## config.mk

```make
export PLATFORM = asap7
export DESIGN_NAME = flit_comp_arbiter_flat
export DESIGN_NICKNAME = d
export VERILOG_FILES = /design/src/rtl/flit_comp_arbiter_pkg.sv /design/src/rtl/flit_comp_arbiter_if.sv /design/src/rtl/flit_comp_arbiter_rr_pick.sv /design/src/rtl/flit_comp_arbiter.sv /design/src/flat_wrapper.sv
export SDC_FILE = /design/constraint.sdc
export NUM_CORES = 1
export LEC_CHECK = 0
export BUFFER_PORTS_ARGS = -buffer_cell BUFx2_ASAP7_75t_R
export CORE_ASPECT_RATIO = 0.9
export CORE_UTILIZATION = 57
export CORNER = TC
export CTS_BUF_LIST = BUFx16f_ASAP7_75t_R
export DETAILED_ROUTE_END_ITERATION = 10
export HOLD_SLACK_MARGIN = 15.0
export PLACE_DENSITY = 0.82
export SYNTH_ARGS = -nofsm -noshare
export SYNTH_HDL_FRONTEND = slang
export SYNTH_SLANG_ARGS = --single-unit
```

## constraint.sdc

```tcl
# times in ps, capacitances in fF
create_clock -name clk -period 507 [get_ports clk]
set_input_delay 101.4 -clock clk [delete_from_list [all_inputs] [get_ports clk]]
set_output_delay 101.4 -clock clk [all_outputs]
set_load 1 [all_outputs]
```

## src/rtl/flit_comp_arbiter_pkg.sv

```systemverilog
`default_nettype none
// ============================================================================
// Module   : flitzip_arb_pkg
// Purpose  : Shared types and constants for the flit compression arbiter:
//            FSM state encoding, default sizing and a constant clog2 helper.
// Ports    : none (package)
// Revision : 1.0 - initial release
// ============================================================================
package flitzip_arb_pkg;

  // Two-state arbiter: waiting for a request, or owned by one packet.
  typedef enum logic [0:0] {
    ARB_IDLE = 1'b0,
    ARB_BUSY = 1'b1
  } arb_state_e;

  localparam int DEF_N_REQ = 8;
  localparam int DEF_ID_W  = 3;

  // Ceiling log2 for elaboration-time sizing; returns 0 for v <= 1.
  function automatic int clog2(input int v);
    int r;
    r = 0;
    for (int i = 0; i < 31; i++) begin
      if ((1 << i) < v) r = i + 1;
    end
    return r;
  endfunction

endpackage
`default_nettype wire

```

## src/rtl/flit_comp_arbiter_if.sv

```systemverilog
`default_nettype none
// ============================================================================
// Module   : flit_comp_arbiter_if
// Purpose  : Request/grant bundle between the requesters plus compressor
//            (master side) and the arbiter (slave side).
// Signals  : req, tail, comp_ready   master -> arbiter
//            grant, grant_id,
//            grant_valid, xfer,
//            timeout_err             arbiter -> master
// Revision : 1.0 - initial release
// ============================================================================
interface flit_comp_arbiter_if #(
  parameter int N_REQ = 8,
  parameter int ID_W  = 3
);
  logic [N_REQ-1:0] req;
  logic [N_REQ-1:0] tail;
  logic             comp_ready;
  logic [N_REQ-1:0] grant;
  logic [ID_W-1:0]  grant_id;
  logic             grant_valid;
  logic             xfer;
  logic             timeout_err;

  modport master (
    output req, tail, comp_ready,
    input  grant, grant_id, grant_valid, xfer, timeout_err
  );

  modport slave (
    input  req, tail, comp_ready,
    output grant, grant_id, grant_valid, xfer, timeout_err
  );
endinterface
`default_nettype wire

```

## src/rtl/flit_comp_arbiter_rr_pick.sv

```systemverilog
`default_nettype none
// ============================================================================
// Module   : rr_pick
// Purpose  : Combinational round-robin winner selection. Picks the lowest
//            requesting index at or above ptr; if none, the lowest requesting
//            index overall.
// Ports    : req       in   N_REQ  request vector
//            ptr       in   ID_W   round-robin start index
//            winner_oh out  N_REQ  one-hot winner (zero when no request)
//            winner_id out  ID_W   binary winner index
//            any       out  1      at least one request present
// Revision : 1.0 - initial release
// ============================================================================
module rr_pick #(
  parameter int N_REQ = 8,
  parameter int ID_W  = 3
) (
  input  logic [N_REQ-1:0] req,
  input  logic [ID_W-1:0]  ptr,
  output logic [N_REQ-1:0] winner_oh,
  output logic [ID_W-1:0]  winner_id,
  output logic             any
);

  logic [N_REQ-1:0] mask;
  logic [N_REQ-1:0] masked;
  logic [ID_W-1:0]  masked_id;
  logic [ID_W-1:0]  raw_id;
  logic             masked_any;

  // Thermometer mask keeping indices >= ptr.
  for (genvar i = 0; i < N_REQ; i++) begin : g_mask
    assign mask[i] = (ID_W'(i) >= ptr);
  end

  assign masked     = req & mask;
  assign masked_any = |masked;
  assign any        = |req;

  // Two find-first-set encoders; scanning downward lets the lowest hit win.
  always_comb begin
    masked_id = '0;
    raw_id    = '0;
    for (int i = N_REQ - 1; i >= 0; i--) begin
      if (masked[i]) masked_id = ID_W'(i);
      if (req[i])    raw_id    = ID_W'(i);
    end
  end

  assign winner_id = masked_any ? masked_id : raw_id;

  always_comb begin
    winner_oh            = '0;
    winner_oh[winner_id] = any;
  end

endmodule
`default_nettype wire

```

## src/rtl/flit_comp_arbiter.sv

```systemverilog
`default_nettype none
// ============================================================================
// Module   : flit_comp_arbiter
// Purpose  : Round-robin, packet-atomic arbiter sharing one flit compression
//            engine among N_REQ requesters. The grant is held from head to
//            tail flit; a hold watchdog frees the engine from a stalled owner.
// Ports    : clk        in  rising-edge clock
//            rst_n      in  synchronous reset, active-low
//            bus        slave modport: req/tail/comp_ready in,
//                       grant/grant_id/grant_valid/xfer/timeout_err out
// Revision : 1.0 - initial release
// ============================================================================
module flit_comp_arbiter
  import flitzip_arb_pkg::*;
#(
  parameter int N_REQ    = DEF_N_REQ,
  parameter int ID_W     = clog2(N_REQ),
  parameter int MAX_HOLD = 64,
  parameter int CNT_W    = 7
) (
  input  logic                clk,
  input  logic                rst_n,
  flit_comp_arbiter_if.slave  bus
);

  localparam logic [CNT_W-1:0] HOLD_LAST = CNT_W'(MAX_HOLD - 1);
  localparam logic [ID_W-1:0]  LAST_ID   = ID_W'(N_REQ - 1);

  arb_state_e       state_q, state_d;
  logic [N_REQ-1:0] grant_q, grant_d;
  logic [ID_W-1:0]  grant_id_q, grant_id_d;
  logic             grant_valid_q, grant_valid_d;
  logic             timeout_q, timeout_d;
  logic [ID_W-1:0]  rr_ptr_q, rr_ptr_d;
  logic [CNT_W-1:0] hold_cnt_q, hold_cnt_d;

  logic [N_REQ-1:0] pick_oh;
  logic [ID_W-1:0]  pick_id;
  logic             pick_any;
  logic             owner_req;
  logic             owner_tail;
  logic             xfer;
  logic [ID_W-1:0]  next_ptr;

  rr_pick #(
    .N_REQ (N_REQ),
    .ID_W  (ID_W)
  ) u_rr_pick (
    .req       (bus.req),
    .ptr       (rr_ptr_q),
    .winner_oh (pick_oh),
    .winner_id (pick_id),
    .any       (pick_any)
  );

  // grant_id is zero while idle, so xfer is masked by grant_valid.
  assign owner_req  = bus.req[grant_id_q];
  assign owner_tail = bus.tail[grant_id_q];
  assign xfer       = grant_valid_q & bus.comp_ready & owner_req;
  assign next_ptr   = (grant_id_q == LAST_ID) ? '0 : grant_id_q + ID_W'(1);

  always_comb begin
    state_d       = state_q;
    grant_d       = grant_q;
    grant_id_d    = grant_id_q;
    grant_valid_d = grant_valid_q;
    timeout_d     = 1'b0;
    rr_ptr_d      = rr_ptr_q;
    hold_cnt_d    = hold_cnt_q;

    unique case (state_q)
      ARB_IDLE: begin
        hold_cnt_d = '0;
        if (pick_any) begin
          grant_d       = pick_oh;
          grant_id_d    = pick_id;
          grant_valid_d = 1'b1;
          state_d       = ARB_BUSY;
        end
      end
      ARB_BUSY: begin
        // Release on accepted tail, or on watchdog expiry; both advance the
        // pointer past the owner so it cannot immediately re-win.
        if ((xfer && owner_tail) || (!xfer && hold_cnt_q == HOLD_LAST)) begin
          grant_d       = '0;
          grant_id_d    = '0;
          grant_valid_d = 1'b0;
          rr_ptr_d      = next_ptr;
          hold_cnt_d    = '0;
          state_d       = ARB_IDLE;
          timeout_d     = !xfer;
        end else if (xfer) begin
          hold_cnt_d = '0;
        end else begin
          hold_cnt_d = hold_cnt_q + CNT_W'(1);
        end
      end
    endcase
  end

  always_ff @(posedge clk) begin
    if (!rst_n) begin
      state_q       <= ARB_IDLE;
      grant_q       <= '0;
      grant_id_q    <= '0;
      grant_valid_q <= 1'b0;
      timeout_q     <= 1'b0;
      rr_ptr_q      <= '0;
      hold_cnt_q    <= '0;
    end else begin
      state_q       <= state_d;
      grant_q       <= grant_d;
      grant_id_q    <= grant_id_d;
      grant_valid_q <= grant_valid_d;
      timeout_q     <= timeout_d;
      rr_ptr_q      <= rr_ptr_d;
      hold_cnt_q    <= hold_cnt_d;
    end
  end

  assign bus.grant       = grant_q;
  assign bus.grant_id    = grant_id_q;
  assign bus.grant_valid = grant_valid_q;
  assign bus.xfer        = xfer;
  assign bus.timeout_err = timeout_q;

endmodule
`default_nettype wire

```

## src/flat_wrapper.sv

```systemverilog
// flat-port wrapper written by rule: the top's interface ports become plain ports
module flit_comp_arbiter_flat import flitzip_arb_pkg::*;
#(
  parameter int N_REQ    = DEF_N_REQ,
  parameter int ID_W     = clog2(N_REQ),
  parameter int MAX_HOLD = 64,
  parameter int CNT_W    = 7
)
  (clk, rst_n, bus_req, bus_tail, bus_comp_ready, bus_grant, bus_grant_id, bus_grant_valid, bus_xfer, bus_timeout_err);
  flit_comp_arbiter_if #(.N_REQ(N_REQ), .ID_W(ID_W)) bus_i ();
  input  logic clk;
  input  logic rst_n;
  input wire logic [$bits(bus_i.req)-1:0] bus_req;
  input wire logic [$bits(bus_i.tail)-1:0] bus_tail;
  input wire logic [$bits(bus_i.comp_ready)-1:0] bus_comp_ready;
  output wire logic [$bits(bus_i.grant)-1:0] bus_grant;
  output wire logic [$bits(bus_i.grant_id)-1:0] bus_grant_id;
  output wire logic [$bits(bus_i.grant_valid)-1:0] bus_grant_valid;
  output wire logic [$bits(bus_i.xfer)-1:0] bus_xfer;
  output wire logic [$bits(bus_i.timeout_err)-1:0] bus_timeout_err;
  assign bus_i.req = bus_req;
  assign bus_i.tail = bus_tail;
  assign bus_i.comp_ready = bus_comp_ready;
  assign bus_grant = bus_i.grant;
  assign bus_grant_id = bus_i.grant_id;
  assign bus_grant_valid = bus_i.grant_valid;
  assign bus_xfer = bus_i.xfer;
  assign bus_timeout_err = bus_i.timeout_err;
  flit_comp_arbiter #(.N_REQ(N_REQ), .ID_W(ID_W), .MAX_HOLD(MAX_HOLD), .CNT_W(CNT_W)) u_core (.clk(clk), .rst_n(rst_n), .bus(bus_i));
endmodule
```

==> qor.txt, run 1 <==
TIMING
----------------------------------------------------------------------------------------------------
TNS Setup .............................................................................         0 ps
Fmax achieved .........................................................................     2.32 GHz
Hold violation total from the final report ............................................            0
Slew at the pin closest to its max-slew limit .........................................       122 ps
Minimum clock period after layout .....................................................       431 ps
Final critical-path setup slack .......................................................      76.0 ps
Clk_skew ..............................................................................      1.88 ps
Max-slew headroom at the worst pin ....................................................        0.618
Final-report setup violation count ....................................................            0
Portion of the clock cycle consumed by the worst path in the final layout .............        0.850
Setup repair after global routing missed its margin ...................................        false
Number of max-slew violations in the final report .....................................            0
Worst Hold Margin .....................................................................      67.0 ps

CLOCK NETWORK
----------------------------------------------------------------------------------------------------
Clock-pin slew reported for the worst setup and hold paths after clock tree synthesis .        12 ps
Root buffer cell ...................................................................... BUFx16f_ASAP7_75t_R
Post-cts gate resize count ............................................................            0
Clock Sinks ...........................................................................           24
Number of buffers on the longest clock path ...........................................            2
Clk Latency, worst-skew pair ..........................................................        37 ps
Cts bufs inserted .....................................................................            3
Number of buffers added for setup after CTS ...........................................            0
H-tree levels .........................................................................            1
Post-CTS Hold Buffers .................................................................            0
TritonCTS clock tree ..................................................................         done

ROUTE
----------------------------------------------------------------------------------------------------
Uppermost signal routing layer after detailed routing .................................           M5
DR DRC count ..........................................................................            0
Routed vias ...........................................................................         1920
Routed wire length ....................................................................       476 um
Antenna-violating nets left ...........................................................            0
Detailed router's first-iteration violation count .....................................           55
Routed len/inst .......................................................................      1.80 um
M2 routed wirelength after detailed routing ...........................................       171 um
First-pass DRT Iterations .............................................................            2
Via-to-Cell Ratio .....................................................................         7.27
M4 WL post-DR .........................................................................        65 um
M3 wire len ...........................................................................       227 um

LOGIC SYNTHESIS
----------------------------------------------------------------------------------------------------
Share of flip-flops with an asynchronous set or reset .................................            0
Syn Area/Cell .........................................................................   0.124 um^2
Register bit count reported by yosys ..................................................           24
Number of different library cells in the post-synthesis netlist .......................           36
Post-synth top cells .................................................................. DFFHQNx1_ASAP7_75t_R (24), INVx1_ASAP7_75t_R (20), OA211x2_ASAP7_75t_R (16)
Syn Nets ..............................................................................          215
Number of instances in the synthesized netlist ........................................          196
Synth top area cells .................................................................. DFFHQNx1_ASAP7_75t_R (29%), OA211x2_ASAP7_75t_R (7.7%), AND2x2_ASAP7_75t_R (4.7%)
Dominant cell by count in the synthesized netlist ..................................... DFFHQNx1_ASAP7_75t_R
Main synth FF type .................................................................... DFFHQNx1_ASAP7_75t_R
Total of warnings raised by yosys .....................................................            1
Synthesized cell area .................................................................    24.4 um^2
Sequential fraction of the synthesis area .............................................        0.287
Top cell type by total area after synthesis ........................................... DFFHQNx1_ASAP7_75t_R
Proportion of netlist area held by the largest area contributor .......................        0.287

LAYOUT
----------------------------------------------------------------------------------------------------
Fraction of final layout cells sized beyond drive strength 1 ..........................        0.432
Net count of the finished layout ......................................................          240
Growth of design area from synthesis to finish ........................................        14.2%
Fill cell instance count of the final layout ..........................................          213
Final cell utilization of the core ....................................................        0.683
Diode count ...........................................................................            0

PLACED DESIGN
----------------------------------------------------------------------------------------------------
Worst setup slack before clock tree synthesis .........................................       111 ps
Final weighted congestion in routability-driven placement .............................        0.533
Final HPWL DP .........................................................................       365 um
IO Port Bufs ..........................................................................           32

POWER
----------------------------------------------------------------------------------------------------
VDD IR max ............................................................................      3100 uV
Power per unit of standard cell area .................................................. 5450 nW/um^2
Leakage power summed over all cells ...................................................    0.0243 uW

GLOBAL ROUTING
----------------------------------------------------------------------------------------------------
Combined global-route utilization of all metal layers .................................       0.0838
Global-route wire length before repair ................................................       794 um
Maximum number of pins on one net before global-route repair ..........................           21
Number of global-route vias before repair .............................................         1824
Gr ovfl total .........................................................................            0

CRITICAL PATH
----------------------------------------------------------------------------------------------------
Classification of the worst setup path ................................................ register to primary output
Critical Path Start Type ..............................................................     register
Critical path destination .............................................................     bus_xfer
Reg2Reg Capture Point ................................................................. u_core.bus.grant[4]$_SDFFE_PN0P_
Cell-by-cell listing of the critical path ............................................. INVx2 > OA211x2 > AOI211x1 > OR2x2 > INVx1 > BUFx2
Slowest cell on crit path ............................................................. DFFHQNx1_ASAP7_75t_R
Worst path required time ..............................................................       406 ps
Crit path largest cell delay ..........................................................       102 ps
Worst Reg-to-Reg Cells ................................................................            6
Data arrival at the endpoint of the critical path .....................................       330 ps
Critical path peak fanout .............................................................           16
Worst R2R Start ....................................................................... u_core.bus.grant_id[1]$_SDFFE_PN0P_
Register-to-Register Setup Slack ......................................................       151 ps
Critical Path End Type ................................................................ primary output
Launch point of the worst path ........................................................ u_core.bus.grant_id[1]$_SDFFE_PN0P_

FLOORPLANNING
----------------------------------------------------------------------------------------------------
IO Pins ...............................................................................           33
Starting utilization of the core area .................................................        0.598
Die outline area ......................................................................    72.9 um^2
Die extent in x .......................................................................      8.89 um
Num rows ..............................................................................           22
Vertical extent of the die ............................................................      8.20 um
Area inside the core boundary .........................................................    40.7 um^2

RUN STATUS
----------------------------------------------------------------------------------------------------
Outcome ............................................................................... complete, no violations

JOB
----------------------------------------------------------------------------------------------------
Max-capacitance violation count .......................................................            0

WORST HOLD PATH
----------------------------------------------------------------------------------------------------
Hold/Removal Path Class ............................................................... register to register

-- metrics by stage --
step / total power, uW / cells / cell area [um^2]
detailed placement: 90.2 / 260 / 26.8
finish: 152 / 264 / 27.8
floorplan: 84.9 / 196 / 24.4
CTS: 152 / 264 / 27.8
global route: 155 / 264 / 27.8
global placement: 89.6 / 260 / 26.8
-- per-layer routing --
metal | up-vias | global-route usage
M1 | 757 | -
M2 | 1010 | 0.185
M3 | 134 | 0.163
M4 | 19 | 0.0427
M5 | 0 | 0.0196
M6 | 0 | 0
M7 | - | 0
-- cells in the final DEF, fill, tap and decap left out, types with 3 or more instances in the layout --
master	instances
BUFx2_ASAP7_75t_R	32
DFFHQNx1_ASAP7_75t_R	24
INVx1_ASAP7_75t_R	20
OA211x2_ASAP7_75t_R	16
AND2x2_ASAP7_75t_R	13
AND3x1_ASAP7_75t_R	13
NAND2x1_ASAP7_75t_R	10
OA21x2_ASAP7_75t_R	10
NOR2x1_ASAP7_75t_R	9
OAI21x1_ASAP7_75t_R	9
AO21x1_ASAP7_75t_R	7
OR2x2_ASAP7_75t_R	6
AOI211x1_ASAP7_75t_R	5
OR3x1_ASAP7_75t_R	5
AND4x1_ASAP7_75t_R	5
INVx2_ASAP7_75t_R	4
AO221x1_ASAP7_75t_R	3
OR4x1_ASAP7_75t_R	3
AO33x2_ASAP7_75t_R	3
BUFx16f_ASAP7_75t_R	3
-- layout make-up --
type                            count  area (um^2)  share of cell area
Inverter                           23         1.05              0.0377
Multi-Input combinational cell    137         15.1               0.544
Sequential cell                    24         7.00               0.252
Clock buffer                        3        0.962              0.0346
Clock inverter                      1       0.0583             0.00210
Timing Repair Buffer               32         2.33              0.0839
Tap cell                           44         1.28              0.0461
-- kinds of logic (layout without fill, tap and decap cells) --
logic type | Yosys count | after routing | synth area share
AOI/OAI and AO/OA | 64 | 64 | 0.332
xor gates and xnor gates | 3 | 3 | 0.0197
buffers and inverters | 35 | 59 | 0.0916
DFF | 24 | 24 | 0.287
and+or+nand+nor | 70 | 70 | 0.269
-- power by group --
group          total (uW)  leakage, uW  internal [uW]  switching [uW]
Combinational        27.3       0.0174           12.7            14.6
Sequential           61.8      0.00530           59.1            2.75
Clock                62.6      0.00159           41.6            21.0
-- flip-flops by register name, summed over array words and instances (netlist names) --
signal	count
u_core.bus.timeout_err	1
u_core.bus.grant	8
u_core.bus.grant_valid	1
u_core.hold_cnt_q	7
u_core.state_q	1
u_core.rr_ptr_q	3
u_core.bus.grant_id	3
-- worst max-delay path, delay by kind of cell, from the launching register on --
kind / cells / cell delay (ps)
AO/OA/AOI/OAI: 2 / 70
buffers and inverters: 3 / 67
AND/OR/NAND/NOR: 1 / 50
flip-flops: 1 / 102
-- how the worst min path moves through the flow --
stage                               startpoint                               to  slack [ps]  cells past startpoint
6_report       u_core.hold_cnt_q[6]$_SDFF_PP0_  u_core.hold_cnt_q[6]$_SDFF_PP0_          67                      2
3_3_place_gp   u_core.hold_cnt_q[4]$_SDFF_PP0_  u_core.hold_cnt_q[4]$_SDFF_PP0_          65                      2
3_5_place_dp   u_core.hold_cnt_q[6]$_SDFF_PP0_  u_core.hold_cnt_q[6]$_SDFF_PP0_          66                      2
4_1_cts        u_core.hold_cnt_q[6]$_SDFF_PP0_  u_core.hold_cnt_q[6]$_SDFF_PP0_          67                      2
5_1_grt        u_core.hold_cnt_q[4]$_SDFF_PP0_  u_core.hold_cnt_q[4]$_SDFF_PP0_          68                      2
2_1_floorplan  u_core.hold_cnt_q[4]$_SDFF_PP0_  u_core.hold_cnt_q[4]$_SDFF_PP0_          63                      2
Power figures use the tool's default switching activity.
==> run 2: changes to the inputs <==
--- a/config.mk
+++ b/config.mk
@@ -12,7 +12,7 @@
 export CTS_BUF_LIST = BUFx16f_ASAP7_75t_R
 export DETAILED_ROUTE_END_ITERATION = 10
 export HOLD_SLACK_MARGIN = 15.0
-export PLACE_DENSITY = 0.82
+export PLACE_DENSITY = 0.79
 export SYNTH_ARGS = -nofsm -noshare
 export SYNTH_HDL_FRONTEND = slang
 export SYNTH_SLANG_ARGS = --single-unit
==> run 2 against run 1 <==
Against the previous run: sequential cell count unchanged; total power shrank 1.4%; routed wire length down 2.5%; largest power group is now sequential cells; worst hold slack worse by 0.99 ps; clock power fell by 3.7%.
==> qor.txt, run 2 (synthesized netlist as in run 1, its figures left out) <==
POWER
----------------------------------------------------------------------------------------------------
Leakage power summed over all cells ...................................................    0.0242 uW   -0.21%
VDD IR max ............................................................................      2540 uV   -18%
Power per unit of standard cell area .................................................. 5380 nW/um^2   -1.2%

CRITICAL PATH
----------------------------------------------------------------------------------------------------
Data arrival at the endpoint of the critical path .....................................       329 ps   about the same
Worst path required time ..............................................................       406 ps   about the same
Critical Path End Type ................................................................ primary output
Critical Path Start Type ..............................................................     register
Classification of the worst setup path ................................................ register to primary output
Critical path peak fanout .............................................................           16   unchanged

FLOORPLANNING
----------------------------------------------------------------------------------------------------
Starting utilization of the core area .................................................        0.598   unchanged
Area inside the core boundary .........................................................    40.7 um^2   unchanged
Die outline area ......................................................................    72.9 um^2   unchanged
IO Pins ...............................................................................           33   unchanged
Vertical extent of the die ............................................................      8.20 um   unchanged
Num rows ..............................................................................           22   unchanged
Die extent in x .......................................................................      8.89 um   unchanged

CLOCK NETWORK
----------------------------------------------------------------------------------------------------
Cts bufs inserted .....................................................................            3   unchanged
Number of buffers on the longest clock path ...........................................            2   unchanged
Post-CTS Hold Buffers .................................................................            0   unchanged
TritonCTS clock tree ..................................................................         done
Number of buffers added for setup after CTS ...........................................            0   unchanged
Post-cts gate resize count ............................................................            0   unchanged
H-tree levels .........................................................................            1   unchanged
Clk Latency, worst-skew pair ..........................................................        37 ps   about the same
Clock-pin slew reported for the worst setup and hold paths after clock tree synthesis .        11 ps   about the same
Root buffer cell ...................................................................... BUFx16f_ASAP7_75t_R
Clock Sinks ...........................................................................           24   unchanged

PLACED DESIGN
----------------------------------------------------------------------------------------------------
Worst setup slack before clock tree synthesis .........................................       111 ps   -0.890 ps
Final weighted congestion in routability-driven placement .............................        0.585   +9.7%
Final HPWL DP .........................................................................       362 um   -0.80%
IO Port Bufs ..........................................................................           32   unchanged

TIMING
----------------------------------------------------------------------------------------------------
Minimum clock period after layout .....................................................       430 ps   -0.650 ps
Clk_skew ..............................................................................      1.65 ps   -0.228 ps
Max-slew headroom at the worst pin ....................................................        0.621   +0.00280
Fmax achieved .........................................................................     2.32 GHz   +0.15%
Final critical-path setup slack .......................................................      76.7 ps   +0.650 ps
Setup repair after global routing missed its margin ...................................        false
Portion of the clock cycle consumed by the worst path in the final layout .............        0.849   -0.00128
Number of max-slew violations in the final report .....................................            0   unchanged
Final-report setup violation count ....................................................            0   unchanged
Hold violation total from the final report ............................................            0   unchanged
Slew at the pin closest to its max-slew limit .........................................       121 ps   -0.896 ps
TNS Setup .............................................................................         0 ps   unchanged

ROUTE
----------------------------------------------------------------------------------------------------
M3 wire len ...........................................................................       225 um   -0.88%
DR DRC count ..........................................................................            0   unchanged
First-pass DRT Iterations .............................................................            2   unchanged
Routed vias ...........................................................................         1895   -1.3%
Detailed router's first-iteration violation count .....................................           66   +20%
Antenna-violating nets left ...........................................................            0   unchanged
Routed len/inst .......................................................................      1.76 um   -2.2%
M2 routed wirelength after detailed routing ...........................................       180 um   +5.3%
M4 WL post-DR .........................................................................        47 um   -28%
Via-to-Cell Ratio .....................................................................         7.21   -0.93%
Routed wire length ....................................................................       464 um   -2.5%

LAYOUT
----------------------------------------------------------------------------------------------------
Largest register FFs ..................................................................            8   unchanged
Diode count ...........................................................................            0   unchanged
Most frequent standard cell in the layout excluding fill and tap cells ................ BUFx2_ASAP7_75t_R
Growth of design area from synthesis to finish ........................................        13.9%
Net count of the finished layout ......................................................          240   unchanged
Fraction of final layout cells sized beyond drive strength 1 ..........................        0.429   -0.00259
Most frequent cells in the layout ..................................................... BUFx2_ASAP7_75t_R (32), DFFHQNx1_ASAP7_75t_R (24), INVx1_ASAP7_75t_R (20)

JOB
----------------------------------------------------------------------------------------------------
Max-capacitance violation count .......................................................            0   unchanged

GLOBAL ROUTING
----------------------------------------------------------------------------------------------------
Maximum number of pins on one net before global-route repair ..........................           21   unchanged
Global-route wire length before repair ................................................       767 um   -3.4%
Number of global-route vias before repair .............................................         1784   -2.2%
Gr ovfl total .........................................................................            0   unchanged
Combined global-route utilization of all metal layers .................................       0.0792   -0.00457

RUN STATUS
----------------------------------------------------------------------------------------------------
Outcome ............................................................................... complete, no violations

WORST HOLD PATH
----------------------------------------------------------------------------------------------------
Hold/Removal Path Class ............................................................... register to register

## run 2: cell type report
type                    instances  area (um^2)
clock buffers                   3        0.962
repair buffers                 32         2.33
fillers                       213         13.0
inverters                      23         1.05
multi-input cells             137         15.1
flip-flops and latches         24         7.00
well taps                      44         1.28
## run 2: per-layer routing
layer / track usage / vias up / share of wire
M7: 0 / - / 0
M3: 0.158 / 108 / 0.48
M5: 0.0137 / 0 / 0.024
M4: 0.0296 / 17 / 0.10
M6: 0 / 0 / 0
M2: 0.183 / 1014 / 0.39
M1: - / 756 / -
## run 2: through the flow
stage | utilization | total power, uW | instance area [um^2] | std cells | hold WS (ps)
finish | 0.681 | 149 | 27.8 | 263 | 66.0
global route | 0.681 | 153 | 27.8 | 263 | 69.4
CTS | 0.681 | 150 | 27.8 | 263 | 66.2
detailed placement | 0.658 | 90.2 | 26.8 | 260 | 65.5
global placement | 0.658 | 89.7 | 26.8 | 260 | 65.3
floorplan | - | 84.9 | 24.4 | 196 | 63.5
## run 2: worst paths after layout
| check | startpoint | end | slack, ps | cells past startpoint |
|---|---|---|---|---|
| setup / recovery | u_core.bus.grant_id[1]$_SDFFE_PN0P_ | bus_xfer | 77 | 6 |
| hold / removal | u_core.hold_cnt_q[6]$_SDFF_PP0_ | u_core.hold_cnt_q[6]$_SDFF_PP0_ | 66 | 2 |
| setup reg to reg | u_core.bus.grant_id[1]$_SDFFE_PN0P_ | u_core.bus.grant[6]$_SDFFE_PN0P_ | 154 | 6 |
| hold reg to reg | u_core.hold_cnt_q[6]$_SDFF_PP0_ | u_core.hold_cnt_q[6]$_SDFF_PP0_ | 66 | 2 |
## run 2: report_power, final
group	internal, uW	switching, uW	leakage, uW	total, uW
Combinational	12.7	14.6	0.0174	27.3
Sequential	59.1	2.72	0.00530	61.9
Clock	41.0	19.3	0.00153	60.3
## run 2: worst max-delay path: stages, from the launching register on
cell                  delay (ps)
DFFHQNx1_ASAP7_75t_R         101
INVx2_ASAP7_75t_R             32
OA211x2_ASAP7_75t_R           49
AOI211x1_ASAP7_75t_R          21
OR2x2_ASAP7_75t_R             50
INVx1_ASAP7_75t_R             14
BUFx2_ASAP7_75t_R             22
